`src/rtl/irq_pkg.sv`:
```
// Shared definitions for the interrupt responder.
// Contents: handler-sequencing state enum, code/mask widths, default vector
// table placement, and the vector-address helper used by the top level.
package irq_pkg;

    localparam int          IRQ_CODE_W    = 3;
    localparam int          MASK_W        = 7;
    localparam int          ADDR_W_DEF    = 15;
    localparam logic [14:0] VEC_BASE_DEF  = 15'h0010;
    localparam int unsigned VEC_SHIFT_DEF = 2;

    typedef enum logic [2:0] {
        IDLE  = 3'd0,
        PEND  = 3'd1,
        ENTER = 3'd2,
        ISR   = 3'd3,
        LEAVE = 3'd4
    } irq_state_e;

    // Vector = base + (code << shift). Computed at 32 bits; the caller
    // truncates to its address width, which gives the modulo-2^ADDR_W wrap.
    function automatic logic [31:0] vec_addr(input logic [31:0]           base,
                                             input logic [IRQ_CODE_W-1:0] code,
                                             input int unsigned           shift);
        logic [31:0] offset;
        offset = {29'd0, code} << shift;
        return base + offset;
    endfunction

endpackage

```
`src/rtl/irq_pending_slot.sv`:
```
// One-entry pending-interrupt slot.
// Ports:
//   clk, rst        clock and synchronous active-high reset
//   code_i          incoming code from the queue (nonzero = valid this cycle)
//   free_i          the held code is being taken by the handler this cycle
//   valid_o/code_o  registered slot contents
//   valid_next_o    slot valid in the next cycle (lets the FSM leave IDLE/LEAVE
//                   in step with a capture)
//   overflow_o      sticky: a code arrived while the slot was occupied
module irq_pending_slot
    import irq_pkg::*;
(
    input  logic                  clk,
    input  logic                  rst,
    input  logic [IRQ_CODE_W-1:0] code_i,
    input  logic                  free_i,
    output logic                  valid_o,
    output logic [IRQ_CODE_W-1:0] code_o,
    output logic                  valid_next_o,
    output logic                  overflow_o
);

    logic                  valid_q, valid_d;
    logic [IRQ_CODE_W-1:0] code_q, code_d;
    logic                  ovf_q, ovf_d;
    logic                  open_s;
    logic                  arrive_s;

    // Capture, free and overflow decisions for the next cycle.
    always_comb begin
        arrive_s = (code_i != 3'd0);
        // Freeing and arriving in the same cycle counts as an empty slot.
        open_s   = ~valid_q | free_i;
        if (arrive_s && open_s) begin
            valid_d = 1'b1;
            code_d  = code_i;
        end else if (free_i) begin
            valid_d = 1'b0;
            code_d  = 3'd0;
        end else begin
            valid_d = valid_q;
            code_d  = code_q;
        end
        ovf_d = ovf_q | (arrive_s & ~open_s);
    end

    // Slot registers.
    always_ff @(posedge clk) begin
        if (rst) begin
            valid_q <= 1'b0;
            code_q  <= 3'd0;
            ovf_q   <= 1'b0;
        end else begin
            valid_q <= valid_d;
            code_q  <= code_d;
            ovf_q   <= ovf_d;
        end
    end

    assign valid_o      = valid_q;
    assign code_o       = code_q;
    assign valid_next_o = valid_d;
    assign overflow_o   = ovf_q;

endmodule

```
`src/rtl/irq_responder.sv`:
```
// Core-side interrupt responder: holds one pending code, redirects fetch to
// its vector at an instruction boundary when enabled and unmasked, saves the
// return address, and on reti redirects back and pulses eirq to the queue.
// Ports:
//   clk, rst                clock, synchronous active-high reset
//   irq1..irq3              code bits 0..2 from the queue
//   pc                      address of the next instruction
//   boundary, reti          core status strobes
//   ie_set, ie_clr          global enable control (clear wins)
//   mask_we, mask_in        per-code enable mask write
//   redirect, redirect_addr fetch redirect strobe and target (registered)
//   eirq                    end-of-interrupt pulse (registered)
//   in_isr, irq_num         handler active and its code (registered)
//   overflow                sticky pending-slot overflow
module irq_responder
    import irq_pkg::*;
#(
    parameter int                 ADDR_W    = ADDR_W_DEF,
    parameter logic [ADDR_W-1:0]  VEC_BASE  = VEC_BASE_DEF,
    parameter int unsigned        VEC_SHIFT = VEC_SHIFT_DEF
) (
    input  logic              clk,
    input  logic              rst,
    input  logic              irq1,
    input  logic              irq2,
    input  logic              irq3,
    input  logic [ADDR_W-1:0] pc,
    input  logic              boundary,
    input  logic              reti,
    input  logic              ie_set,
    input  logic              ie_clr,
    input  logic              mask_we,
    input  logic [MASK_W-1:0] mask_in,
    output logic              redirect,
    output logic [ADDR_W-1:0] redirect_addr,
    output logic              eirq,
    output logic              in_isr,
    output logic [2:0]        irq_num,
    output logic              overflow
);

    irq_state_e            state_q, state_d;
    logic                  ie_q, ie_d;
    logic [MASK_W-1:0]     mask_q, mask_d;
    logic [ADDR_W-1:0]     saved_pc_q, saved_pc_d;

    logic                  redirect_q, redirect_d;
    logic [ADDR_W-1:0]     addr_q, addr_d;
    logic                  eirq_q, eirq_d;
    logic                  in_isr_q, in_isr_d;
    logic [2:0]            irq_num_q, irq_num_d;

    logic                  slot_valid_s;
    logic                  slot_valid_next_s;
    logic [IRQ_CODE_W-1:0] slot_code_s;
    logic                  take_s;
    logic                  leave_s;
    logic [ADDR_W-1:0]     vector_s;

    irq_pending_slot u_slot (
        .clk          (clk),
        .rst          (rst),
        .code_i       ({irq3, irq2, irq1}),
        .free_i       (take_s),
        .valid_o      (slot_valid_s),
        .code_o       (slot_code_s),
        .valid_next_o (slot_valid_next_s),
        .overflow_o   (overflow)
    );

    // Entry/exit qualifiers and the vector for the held code.
    always_comb begin
        // In PEND the slot is always valid, so code-1 indexes bits 0..6.
        take_s   = (state_q == PEND) & slot_valid_s & boundary & ie_q
                 & mask_q[slot_code_s - 3'd1];
        leave_s  = (state_q == ISR) & reti;
        vector_s = ADDR_W'(vec_addr(32'(VEC_BASE), slot_code_s, VEC_SHIFT));
    end

    // FSM state register.
    always_ff @(posedge clk) begin
        if (rst) begin
            state_q <= IDLE;
        end else begin
            state_q <= state_d;
        end
    end

    // FSM next-state logic.
    always_comb begin
        state_d = state_q;
        case (state_q)
            IDLE:    state_d = slot_valid_next_s ? PEND : IDLE;
            PEND:    state_d = take_s ? ENTER : PEND;
            ENTER:   state_d = ISR;
            ISR:     state_d = leave_s ? LEAVE : ISR;
            LEAVE:   state_d = slot_valid_next_s ? PEND : IDLE;
            default: state_d = IDLE;
        endcase
    end

    // FSM output logic: next values of the registered outputs.
    always_comb begin
        redirect_d = 1'b0;
        addr_d     = {ADDR_W{1'b0}};
        eirq_d     = 1'b0;
        in_isr_d   = in_isr_q;
        irq_num_d  = irq_num_q;
        if (take_s) begin
            redirect_d = 1'b1;
            addr_d     = vector_s;
            in_isr_d   = 1'b1;
            irq_num_d  = slot_code_s;
        end else if (leave_s) begin
            redirect_d = 1'b1;
            addr_d     = saved_pc_q;
            eirq_d     = 1'b1;
            in_isr_d   = 1'b0;
            irq_num_d  = 3'd0;
        end else begin
            in_isr_d   = in_isr_q;
            irq_num_d  = irq_num_q;
        end
    end

    // Next values of enable, mask and return address.
    always_comb begin
        if (ie_clr) begin
            ie_d = 1'b0;
        end else if (ie_set) begin
            ie_d = 1'b1;
        end else begin
            ie_d = ie_q;
        end
        mask_d     = mask_we ? mask_in : mask_q;
        saved_pc_d = take_s ? pc : saved_pc_q;
    end

    // Control and output registers.
    always_ff @(posedge clk) begin
        if (rst) begin
            ie_q       <= 1'b0;
            mask_q     <= 7'h7F;
            saved_pc_q <= {ADDR_W{1'b0}};
            redirect_q <= 1'b0;
            addr_q     <= {ADDR_W{1'b0}};
            eirq_q     <= 1'b0;
            in_isr_q   <= 1'b0;
            irq_num_q  <= 3'd0;
        end else begin
            ie_q       <= ie_d;
            mask_q     <= mask_d;
            saved_pc_q <= saved_pc_d;
            redirect_q <= redirect_d;
            addr_q     <= addr_d;
            eirq_q     <= eirq_d;
            in_isr_q   <= in_isr_d;
            irq_num_q  <= irq_num_d;
        end
    end

    assign redirect      = redirect_q;
    assign redirect_addr = addr_q;
    assign eirq          = eirq_q;
    assign in_isr        = in_isr_q;
    assign irq_num       = irq_num_q;

endmodule

```
`config.mk`:
```
export PLATFORM = asap7
export DESIGN_NAME = irq_responder
export DESIGN_NICKNAME = d
export VERILOG_FILES = /design/src/rtl/irq_pkg.sv /design/src/rtl/irq_pending_slot.sv /design/src/rtl/irq_responder.sv
export SDC_FILE = /design/constraint.sdc
export NUM_CORES = 1
export LEC_CHECK = 0
export BUFFER_PORTS_ARGS = -buffer_cell BUFx4_ASAP7_75t_R
export CAP_MARGIN = 20
export CORE_MARGIN = 1.2
export CORE_UTILIZATION = 58
export CORNER = BC
export CTS_CLUSTER_DIAMETER = 50
export DETAILED_ROUTE_END_ITERATION = 12
export PLACE_DENSITY = 0.91
export SLEW_MARGIN = 10
export SYNTH_ARGS = -nofsm -noshare
export SYNTH_HDL_FRONTEND = slang
export SYNTH_SLANG_ARGS = --single-unit
```
`constraint.sdc`:
```
# times in ps, capacitances in fF
create_clock -name clk -period 530 [get_ports clk]
set_input_delay 0 -clock clk [delete_from_list [all_inputs] [get_ports clk]]
set_output_delay 0 -clock clk [all_outputs]
set_load 3 [all_outputs]
```
== Word-level counts from Yosys, hierarchy flattened ==
Cells that the tools add are included.
Word-level totals
  bits in registers: 52
  input bits: 32
  output and inout bits: 22
  word-level logic and storage cells: 55
Cells by class
  $add $sub $neg: 2
  magnitude comparators: 1
  equal/unequal tests: 4
  multiplexer cells: 18
  bitwise logic cells: 10
  reductions and logical operators: 8
Operators by type and width (number)
  15-bit 2-to-1 mux: 2
  3-bit 2-to-1 mux: 5
  3-bit case mux with 4 select lines: 1
  1-bit 2-to-1 mux: 8
  5-bit by 5-bit adder with 6-bit output, first input constant: 1
  1-bit AND: 6
  3-bit by 2-bit equality test with 1-bit output, second input constant: 2
  2-bit OR reduction: 3
  3-bit by 4-bit less-than comparator with 1-bit output, second input constant: 1
  2-bit nonzero test: 2
  1-bit binary-select mux with 3-bit select: 1
  3-bit by 1-bit equality test with 1-bit output, second input constant: 1
  3-bit equality test, second input constant: 1
  3-bit logical NOT: 1
  3-bit nonzero test: 1
  3-bit by 1-bit subtractor with 3-bit output, second input constant: 1
  2-bit 2-to-1 mux: 1
  1-bit NOT: 2
  1-bit bitwise OR: 2
  1-bit logical AND: 1

== Depth between registers and ports, before layout ==
Gate-level depths: netlist (run 1).
  depth in word-level cells: 10
  mapped depth: 9
  depth with buffers taken out: 6

== Cells and area by module ==
Synthesis (run 1) repeated with hierarchy kept, for this count alone.
Second synthesis, totals
  cell total of the unflattened synthesis: 242
  area total of the unflattened synthesis: 31.041 um^2
By module, submodules not included
  irq_responder: instances 1, cells each 216, area each 27.731 um^2, sequential area each 13.705 um^2
  irq_pending_slot: instances 1, cells each 26, area each 3.310 um^2, sequential area each 1.458 um^2

== Worst setup path before layout (run 1) ==
No wires, ideal clock.
  kind: flip-flop to flip-flop
  from: register u_slot.code_q[0], in the netlist u_slot.code_o[0]
  to: register u_slot.ovf_q, in the netlist u_slot.overflow_o
  setup time: 15.1 ps
  arrival time: 182.5 ps
  required time: 514.9 ps
  slack: 332.4 ps
  cell stages (with the launch flop): 9
  buffers on the path: 2
  clock period less this slack: 197.6 ps
  cells stage by stage: DFFHQNx1 -> INVx1 -> OA211x2 -> NOR2x1 -> AO221x1 -> BUFx6f -> BUFx12f -> AND3x1 -> OA21x2
On the way
  longest elaborated chain between the ends: 8
Ends and longest elaborated chain
  start, declared: RTL line irq_pending_slot.sv:24  | logic [IRQ_CODE_W-1:0] code_q, code_d;
  start signal, assigned: RTL line irq_pending_slot.sv:55  | code_q <= code_d;
  3-bit by 1-bit subtractor with 3-bit output: RTL line irq_responder.sv:75  | & mask_q[slot_code_s - 3'd1];
  1-bit binary-select mux with 3-bit select: RTL line irq_responder.sv:75
  1-bit 2-to-1 mux (implied by the code): RTL line irq_responder.sv:75
  1-bit AND: RTL line irq_responder.sv:75
  1-bit bitwise OR: RTL line irq_pending_slot.sv:33  | open_s = ~valid_q | free_i;
  1-bit NOT: RTL line irq_pending_slot.sv:44  | ovf_d = ovf_q | (arrive_s & ~open_s);
  1-bit AND: RTL line irq_pending_slot.sv:44
  1-bit bitwise OR: RTL line irq_pending_slot.sv:44
  end signal, assigned: RTL line irq_pending_slot.sv:56  | ovf_q <= ovf_d;
  end, declared: RTL line irq_pending_slot.sv:25  | logic ovf_q, ovf_d;
Every way passes these cells. The select of a mux whose other input is x is not followed.
A chain may end at the register's enable or synchronous reset.

== Final worst setup path (run 1) ==
  from: register u_slot.code_q[2], in the netlist u_slot.code_o[2]
  to: register addr_q[2], in the netlist redirect_addr[2]
On the way
  longest elaborated chain between the ends: 5
Ends and longest elaborated chain
  3-bit by 1-bit subtractor with 3-bit output: RTL line irq_responder.sv:75
  1-bit binary-select mux with 3-bit select: RTL line irq_responder.sv:75
  1-bit 2-to-1 mux (implied by the code): RTL line irq_responder.sv:75
  1-bit AND: RTL line irq_responder.sv:75
  15-bit 2-to-1 mux: RTL line irq_responder.sv:109  | if (take_s) begin
  end signal, assigned: RTL line irq_responder.sv:146  | addr_q <= {ADDR_W{1'b0}};
  end signal, assigned: RTL line irq_responder.sv:155  | addr_q <= addr_d;
  end, declared: RTL line irq_responder.sv:48  | logic [ADDR_W-1:0] addr_q, addr_d;
Every way passes these cells. The select of a mux whose other input is x is not followed.

==> results of run 1 <==
==> layout by cell type, fill, tap and decap left out <==
master	instances
OA21x2	4
AO221x2	1
BUFx3	1
INVx1	41
AO221x1	1
NAND2x1	27
AO32x1	2
OR4x1	2
OAI22x1	4
NOR2x1	16
AOI21x1	3
BUFx2	64
AND3x1	5
OA211x2	19
OR3x1	4
DFFHQNx1	52
BUFx24	2
AOI211x1	1
AO21x1	9
OR2x2	9
INVx2	1
BUFx4	53
AO21x2	1
AND5x1	1
AND2x2	8
INVx5	1
==> cells by family after synthesis <==
logic type	after synthesis	synth area share
flip-flops	52	0.504
AO/OA/AOI/OAI	45	0.172
buffers and inverters	55	0.113
AND/OR/NAND/NOR	72	0.211
==> metrics by stage <==
stage | utilization | hold WS, ps
3_3_place_gp | 0.710 | 22.2
6_report | 0.823 | 2.68
2_1_floorplan | - | 9.11
4_1_cts | 0.822 | 0.462
3_5_place_dp | 0.710 | 22.4
5_1_grt | 0.823 | 1.12
==> worst max-delay path, delay by kind of cell (launching register included) <==
kind / cells / cell delay, ps
and+or+nand+nor: 3 / 75
DFF: 1 / 68
buffers and inverters: 2 / 58
AOI/OAI and AO/OA: 2 / 48
==> flip-flops by register name, indices dropped and copies added, names as in the netlist, 3 cells and up <==
register and flops:
irq_num 3, mask_q 7, redirect_addr 15, saved_pc_q 15
state_q 3, u_slot.code_o 3
==> per-layer routing <==
| layer | global-route usage | vias to the layer above | wire (um) |
|---|---|---|---|
| M2 | 0.145 | 1082 | 187 |
| M5 | 0.0297 | 0 | 27 |
| M7 | 0 | - | 0 |
| M1 | - | 923 | - |
| M3 | 0.161 | 117 | 267 |
| M6 | 0 | 0 | 0 |
| M4 | 0.0336 | 29 | 63 |
==> where the power goes <==
| part | internal, uW | switching (uW) |
|---|---|---|
| sequential | 151 | 3.86 |
| clock | 65.3 | 51.7 |
| combinational | 22.6 | 11.7 |
| total | 239 | 67.2 |
==> repair_timing <==
| item | in CTS | in global routing |
|---|---|---|
| endpoints found under the setup margin | 0 | 0 |
| endpoints found under the hold margin | 33 | 1 |
| hold buffers | 58 | 1 |
==> path summary, 6_finish.rpt <==
path | depth (start not counted) | end | startpoint
worst max-delay path | 7 | redirect_addr[2] | u_slot.code_o[2]
worst min-delay path | 4 | saved_pc_q[1] | pc[1]
worst max register to register | 7 | redirect_addr[2] | u_slot.code_o[2]
worst min register to register | 1 | redirect_addr[4] | saved_pc_q[4]
==> cell type report <==
cell class                 instances  area [um2]
tap                               52        1.52
fill                             214        8.85
inverter                          42        1.85
clock inverter                     1       0.102
clock buffer                       7        1.24
sequential                        52        15.2
timing repair buffer             113        9.80
multi-input combinational        117        11.5
==> flow_metrics.env, run 1 <==
export IMPL_status="completed"
export IMPL_post_route_min_period_ps=276
export IMPL_syn_area_um2=30.1
export IMPL_num_antenna_cells=0
export IMPL_num_vias=2151
export IMPL_critPathKind="register to register"
export IMPL_p_leak_uw=0.0257
export IMPL_clock_sinks=52
export IMPL_core_area_um2=50.0
export IMPL_path_clk_slew_ps=38
export IMPL_finalSetupViolCount=0
export IMPL_initial_core_util=0.601
export IMPL_ir_drop_mv=2.14
export IMPL_layout_nets=363
export IMPL_worstMarginPinSlew_ps=120
export IMPL_gr_total_overflow=0
export IMPL_critPathCaptureType="register"
export IMPL_rsz0062_at_grt="false"
export IMPL_ys_seq_area_frac=0.504
export IMPL_die_area_um2=92.2
export IMPL_wirelength_um=546
export IMPL_synth_area_per_cell_um2=0.134
export IMPL_cts_buffers=5
export IMPL_p_per_area_nw_per_um2=7430
export IMPL_clock_latency_ps=44
export IMPL_path_cells="INVx2, AND2x2, OR3x1, AO221x1, BUFx3, OR2x2, OAI22x1"
export IMPL_cts_htree_levels=2
export IMPL_ys_seq_elements=52
export IMPL_dp_hpwl_um=369
export IMPL_yosysTopAreaCell="DFFHQNx1"
export IMPL_power_total_uw=306
export IMPL_instances_no_fill=384
export IMPL_setup_ws_ps=254
export IMPL_cts_resized=0
export IMPL_syn2layout_area_growth_pct=36.9
export IMPL_cts_tree="done"
export IMPL_grt_pass1_wl_um=898
export IMPL_rrSetupSlack_ps=254
export IMPL_clockBufferDepth=2
export IMPL_drtAntennaViolNets=0
export IMPL_fmax_ghz=3.62
export IMPL_portBuffers=53
export IMPL_synth_top_area_share=0.504
export IMPL_dp_slack_ps=271
export IMPL_grt_usage=0.0760
export IMPL_grt_max_degree=40
export IMPL_ys_async_sr_fraction=0
export IMPL_postCtsSetupBuffers=0
export IMPL_cp_data_arrival_time_ps=306
export IMPL_die_height_um=9.60
export IMPL_grt_pass1_vias=2126
export IMPL_drc_errors=0
export IMPL_gp_congestion=0.499
export IMPL_vias_per_cell=5.60
export IMPL_yosysWarnings=1
export IMPL_fin_crit_sh=0.521
export IMPL_drive_gt1_frac=0.494
export IMPL_max_slew_margin_rel=0.626
export IMPL_synthFlopType="DFFHQNx1"
export IMPL_synthDistinctLibCells=26
export IMPL_worstPathRequired_ps=560
export IMPL_slowest_delay_ps=68
export IMPL_rows=26
export IMPL_ios=54
export IMPL_synthTopCellsByCount="DFFHQNx1, INVx1, NAND2x1"
export IMPL_synthCells=224
export IMPL_yosysMostFrequentCell="DFFHQNx1"
export IMPL_critPathSlowestCell="DFFHQNx1"
export IMPL_wire_per_inst_um=1.42
export IMPL_hp_class="primary input to register"
export IMPL_start_kind="register"
export IMPL_synthTopCellsByArea="DFFHQNx1, NAND2x1, OA211x2"
export IMPL_hold_viol=0
export IMPL_drt_iter0_drc=28
export IMPL_drtPass1Iterations=4
export IMPL_finClkSkew_ps=4.79
export IMPL_die_w_um=9.60
export IMPL_fin_tns_setup_ps=0
export IMPL_maxSlewViolCount=0
export IMPL_root_buffer="BUFx2"
export IMPL_design_area_um2=41.2
export IMPL_post_place_cells=317
export IMPL_syn_num_nets=256
export IMPL_crit_path_max_fanout=39
export IMPL_max_cap_viol_count=0
export IMPL_place_area_um2=35.5
Note: power is estimated with default switching activity, not from simulation.
==> run 2, diff against run 1 <==
- CORE_UTILIZATION: 58 -> 49
- PLACE_DENSITY: 0.91 -> 0.82
- clock period: 530 -> 231 ps (I/O delays scaled with it)
==> flow_metrics.env, run 2 (synthesis gave the netlist of run 1 again) <==
export IMPL_cts_htree_levels=2
export IMPL_crit_path_max_fanout=14
export IMPL_regToRegStartpoint="state_q[2]"
export IMPL_crit_family="simple AND/OR/NAND/NOR gates"
export IMPL_start_kind="register"
export IMPL_finClkSkew_ps=4.52
export IMPL_critPathSlowestCell="DFFHQNx1"
export IMPL_die_height_um=10.2
export IMPL_gp_congestion=0.520
export IMPL_hold_viol=0
export IMPL_worstMarginPinSlew_ps=81.1
export IMPL_cp_data_arrival_time_ps=253
export IMPL_cp_startpoint="state_q[2]"
export IMPL_clock_sinks=52
export IMPL_layout_nets=372
export IMPL_rsz0062_at_grt="false"
export IMPL_hold_path_cell_count=4
export IMPL_fmax_ghz=4.53
export IMPL_p_per_area_nw_per_um2=16900
export IMPL_drc_errors=0
export IMPL_setup_ws_ps=10.0
export IMPL_drt_iter0_drc=8
export IMPL_clockBufferDepth=2
export IMPL_cts_tree="done"
export IMPL_dp_slack_ps=14.1
export IMPL_dp_hpwl_um=372
export IMPL_drive_gt1_frac=0.513
export IMPL_hp_class="primary input to register"
export IMPL_grt_pass1_vias=2197
export IMPL_critPathKind="register to register"
export IMPL_wirelength_um=567
export IMPL_core_area_um2=58.8
export IMPL_grt_max_degree=28
export IMPL_critPathCapture="redirect_addr[2]"
export IMPL_vias_per_cell=5.62
export IMPL_final_util=0.719
export IMPL_syn2layout_area_growth_pct=40.4
export IMPL_maxSlewViolCount=0
export IMPL_rows=28
export IMPL_root_buffer="BUFx2"
export IMPL_cp_depth=7
export IMPL_final_cell_mix="BUFx2, BUFx4, DFFHQNx1"
export IMPL_post_route_min_period_ps=221
export IMPL_num_vias=2230
export IMPL_rrSetupSlack_ps=10
export IMPL_cts_buffers=5
export IMPL_power_total_uw=715
export IMPL_finalSetupViolCount=0
export IMPL_grt_usage=0.0699
export IMPL_fin_crit_sh=0.957
export IMPL_drtPass1Iterations=2
export IMPL_portBuffers=53
export IMPL_postCtsSetupBuffers=0
export IMPL_wire_per_inst_um=1.43
export IMPL_worstPathRequired_ps=263
export IMPL_timing_rr_end="redirect_addr[2]"
export IMPL_critPathCaptureType="register"
export IMPL_status="completed"
export IMPL_clock_latency_ps=45
export IMPL_path_clk_slew_ps=39
export IMPL_gr_total_overflow=0
export IMPL_max_slew_margin_rel=0.747
export IMPL_grt_pass1_wl_um=926
export IMPL_fin_tns_setup_ps=0
export IMPL_num_antenna_cells=0
export IMPL_fillers=281
export IMPL_slowest_delay_ps=50
export IMPL_r2r_cells=7
export IMPL_max_cap_viol_count=0
export IMPL_die_w_um=10.2
export IMPL_final_common_cell="BUFx2"
export IMPL_ir_drop_mv=6.56
export IMPL_path_cells="INVx1, OR3x1, OR4x1, AO221x2, BUFx10, OR2x2, OAI22x1"
export IMPL_ios=54
export IMPL_critPathBufInv=2
export IMPL_initial_core_util=0.512
export IMPL_p_leak_uw=0.0271
export IMPL_drtAntennaViolNets=0
export IMPL_die_area_um2=105
## run 2: worst min path at each step
stage / end / slack [ps] / startpoint
after floorplan: u_slot.code_o[0] / 9 / rst
final: saved_pc_q[3] / 2 / pc[3]
after detailed placement: in_isr / 21 / rst
after global routing: saved_pc_q[8] / 0.4 / pc[8]
after CTS: saved_pc_q[12] / 0.6 / pc[12]
after global placement: in_isr / 21 / rst
## run 2: what timing repair did
action,in CTS,in global routing
gates resized for setup,0,3
endpoints found under the setup margin,0,4
hold buffers,59,3
hold endpoints to repair,33,3
## run 2: worst register-to-register path, delay by kind of cell (launching register included)
| family | cells | stage delay, ps |
|---|---|---|
| buf+inv | 2 | 37 |
| compound gates | 2 | 46 |
| simple gates | 3 | 76 |
| flops | 1 | 50 |
## run 2: routing by layer
layer  GRT usage  wire length [um]  vias up
M7             0                 0        -
M6             0                 0        0
M5        0.0335                36        0
M4        0.0279                50       35
M3         0.143               277      113
M2         0.136               203     1141
M1             -                 -      941
## run 2: cell type report
class | instances | area [um2] | share of cell area
inverter | 42 | 1.85 | 0.0438
timing repair buffer | 122 | 10.7 | 0.253
tap | 56 | 1.63 | 0.0386
sequential | 52 | 15.2 | 0.359
clock inverter | 1 | 0.146 | 0.00345
multi-input combinational | 117 | 11.5 | 0.273
clock buffer | 7 | 1.24 | 0.0293
## run 2: where the power goes
| part | switching (uW) | leakage [uW] | internal, uW |
|---|---|---|---|
| combinational | 28.3 | 0.0174 | 54.3 |
| sequential | 7.77 | 0.00836 | 347 |
| clock | 125 | 0.00126 | 152 |
## run 2: metrics by stage
step / instance area [um2] / cells / hold slack, ps
2_1_floorplan: 30.1 / 224 / 9.11
3_5_place_dp: 36.2 / 326 / 21.4
4_1_cts: 41.8 / 393 / 0.598
5_1_grt: 42.3 / 397 / 0.406
3_3_place_gp: 36.2 / 326 / 21.1
6_report: 42.3 / 397 / 1.67
==> run 3, diff against run 2 <==
- PLACE_DENSITY: 0.82 -> 0.77
==> flow_metrics.env, run 3 (synthesis gave the netlist of run 1 again) <==
export IMPL_num_antenna_cells=0
export IMPL_status="completed"
export IMPL_finalSetupViolCount=0
export IMPL_regToRegStartpoint="state_q[2]"
export IMPL_clock_latency_ps=43
export IMPL_fmax_ghz=4.50
export IMPL_portBuffers=53
export IMPL_post_route_min_period_ps=222
export IMPL_seqPwrFrac=0.545
export IMPL_switchingPower_uw=149
export IMPL_grt_pass1_wl_um=937
export IMPL_path_clk_slew_ps=36
export IMPL_cts_htree_levels=2
export IMPL_seq_area_um2=15.2
export IMPL_max_slew_margin_rel=0.724
export IMPL_r2r_cells=8
export IMPL_max_cap_viol_count=0
export IMPL_grt_max_degree=29
export IMPL_worstMarginPinSlew_ps=88.2
export IMPL_multiInputGateArea_um2=11.5
export IMPL_combPwrFrac=0.130
export IMPL_timing_rr_end="saved_pc_q[6]"
export IMPL_initial_core_util=0.512
export IMPL_drtPass1Iterations=5
export IMPL_wire_per_inst_um=1.36
export IMPL_die_height_um=10.2
export IMPL_critPathCaptureType="register"
export IMPL_setup_ws_ps=8.72
export IMPL_rows=28
export IMPL_hp_class="primary input to register"
export IMPL_p_clk_frac=0.324
export IMPL_maxSlewViolCount=0
export IMPL_crit_path_max_fanout=28
export IMPL_hold_viol=0
export IMPL_drc_errors=0
export IMPL_fin_crit_sh=0.962
export IMPL_gr_total_overflow=0
export IMPL_wirelength_um=540
export IMPL_final_cell_mix="BUFx2, BUFx4, DFFHQNx1"
export IMPL_cts_tree="done"
export IMPL_worstPathRequired_ps=267
export IMPL_syn2layout_area_growth_pct=39.2
export IMPL_p_per_area_nw_per_um2=15500
export IMPL_clockBufferDepth=2
export IMPL_fillers=297
export IMPL_postCtsSetupBuffers=0
export IMPL_drive_gt1_frac=0.509
export IMPL_fin_tns_setup_ps=0
export IMPL_p_sw_frac=0.230
export IMPL_rrSetupSlack_ps=9
export IMPL_start_kind="register"
export IMPL_layout_nets=373
export IMPL_grt_usage=0.0699
export IMPL_root_buffer="BUFx2"
export IMPL_critPathCapture="saved_pc_q[6]"
export IMPL_ir_drop_mv=4.17
export IMPL_core_area_um2=58.8
export IMPL_grt_pass1_vias=2282
export IMPL_ios=54
export IMPL_final_common_cell="BUFx2"
export IMPL_drt_iter0_drc=73
export IMPL_cp_startpoint="state_q[2]"
export IMPL_die_w_um=10.2
export IMPL_p_leak_uw=0.0266
export IMPL_cts_buffers=5
export IMPL_p_int_uw=499
export IMPL_dp_hpwl_um=375
export IMPL_dp_slack_ps=17.1
export IMPL_gp_congestion=0.516
export IMPL_critPathKind="register to register"
export IMPL_num_vias=2182
export IMPL_clock_sinks=52
export IMPL_die_area_um2=105
export IMPL_cp_data_arrival_time_ps=258
export IMPL_rsz0062_at_grt="false"
export IMPL_finClkSkew_ps=3.97
export IMPL_drtAntennaViolNets=0
export IMPL_vias_per_cell=5.48
-- run 3: routing by layer --
layer,global-route usage,vias up,wire (um)
M7,0,-,0
M6,0,0,0
M4,0.0255,37,48
M3,0.147,100,264
M1,-,943,-
M5,0.0347,0,36
M2,0.132,1102,190
-- run 3: power groups by stage --
stage	logic, uW	clock network [uW]	registers [uW]
final	84.5	210	353
after CTS	83.9	212	353
after global routing	88.7	221	354
after detailed placement	62.0	0	366
after global placement	61.8	0	366
after floorplan	37.4	0	366
-- run 3: worst max-delay path, stage by stage (launching register included) --
cell and delay, ps:
DFFHQNx1 48, INVx1 11, OR3x1 21, OR4x1 26
AO221x1 24, BUFx6f 21, BUFx3 26, NAND2x1 8
OA211x2 20
-- run 3: final cells by class --
cell class	instances	share of cell area
clock buffers	7	0.0209
repair buffers	123	0.257
flip-flops and latches	52	0.362
multi-input cells	117	0.275
inverters	42	0.0442
well taps	56	0.0390
clock inverters	1	0.00244
-- run 3: stage by stage --
stage	total power (uW)	util	instance area [um2]	hold slack, ps	instances
detailed placement	428	0.621	36.5	21.1	329
global route	663	0.713	41.9	0.536	398
finish	648	0.713	41.9	2.67	398
global placement	428	0.621	36.5	20.9	329
CTS	649	0.712	41.8	1.84	397
floorplan	403	-	30.1	9.11	224
-- run 3: timing repair --
action,CTS,global route
setup endpoints to repair,0,0
hold endpoints to repair,33,1
hold buffers,60,1
resized for setup,0,0
-- run 3: how the worst min path moves through the flow --
stage,depth (start not counted),startpoint,end,slack (ps)
2_1_floorplan,2,rst,u_slot.code_o[0],9
3_3_place_gp,2,rst,in_isr,21
3_5_place_dp,2,rst,in_isr,21
4_1_cts,4,pc[5],saved_pc_q[5],2
5_1_grt,4,pc[5],saved_pc_q[5],0.5
6_report,4,pc[5],saved_pc_q[5],3
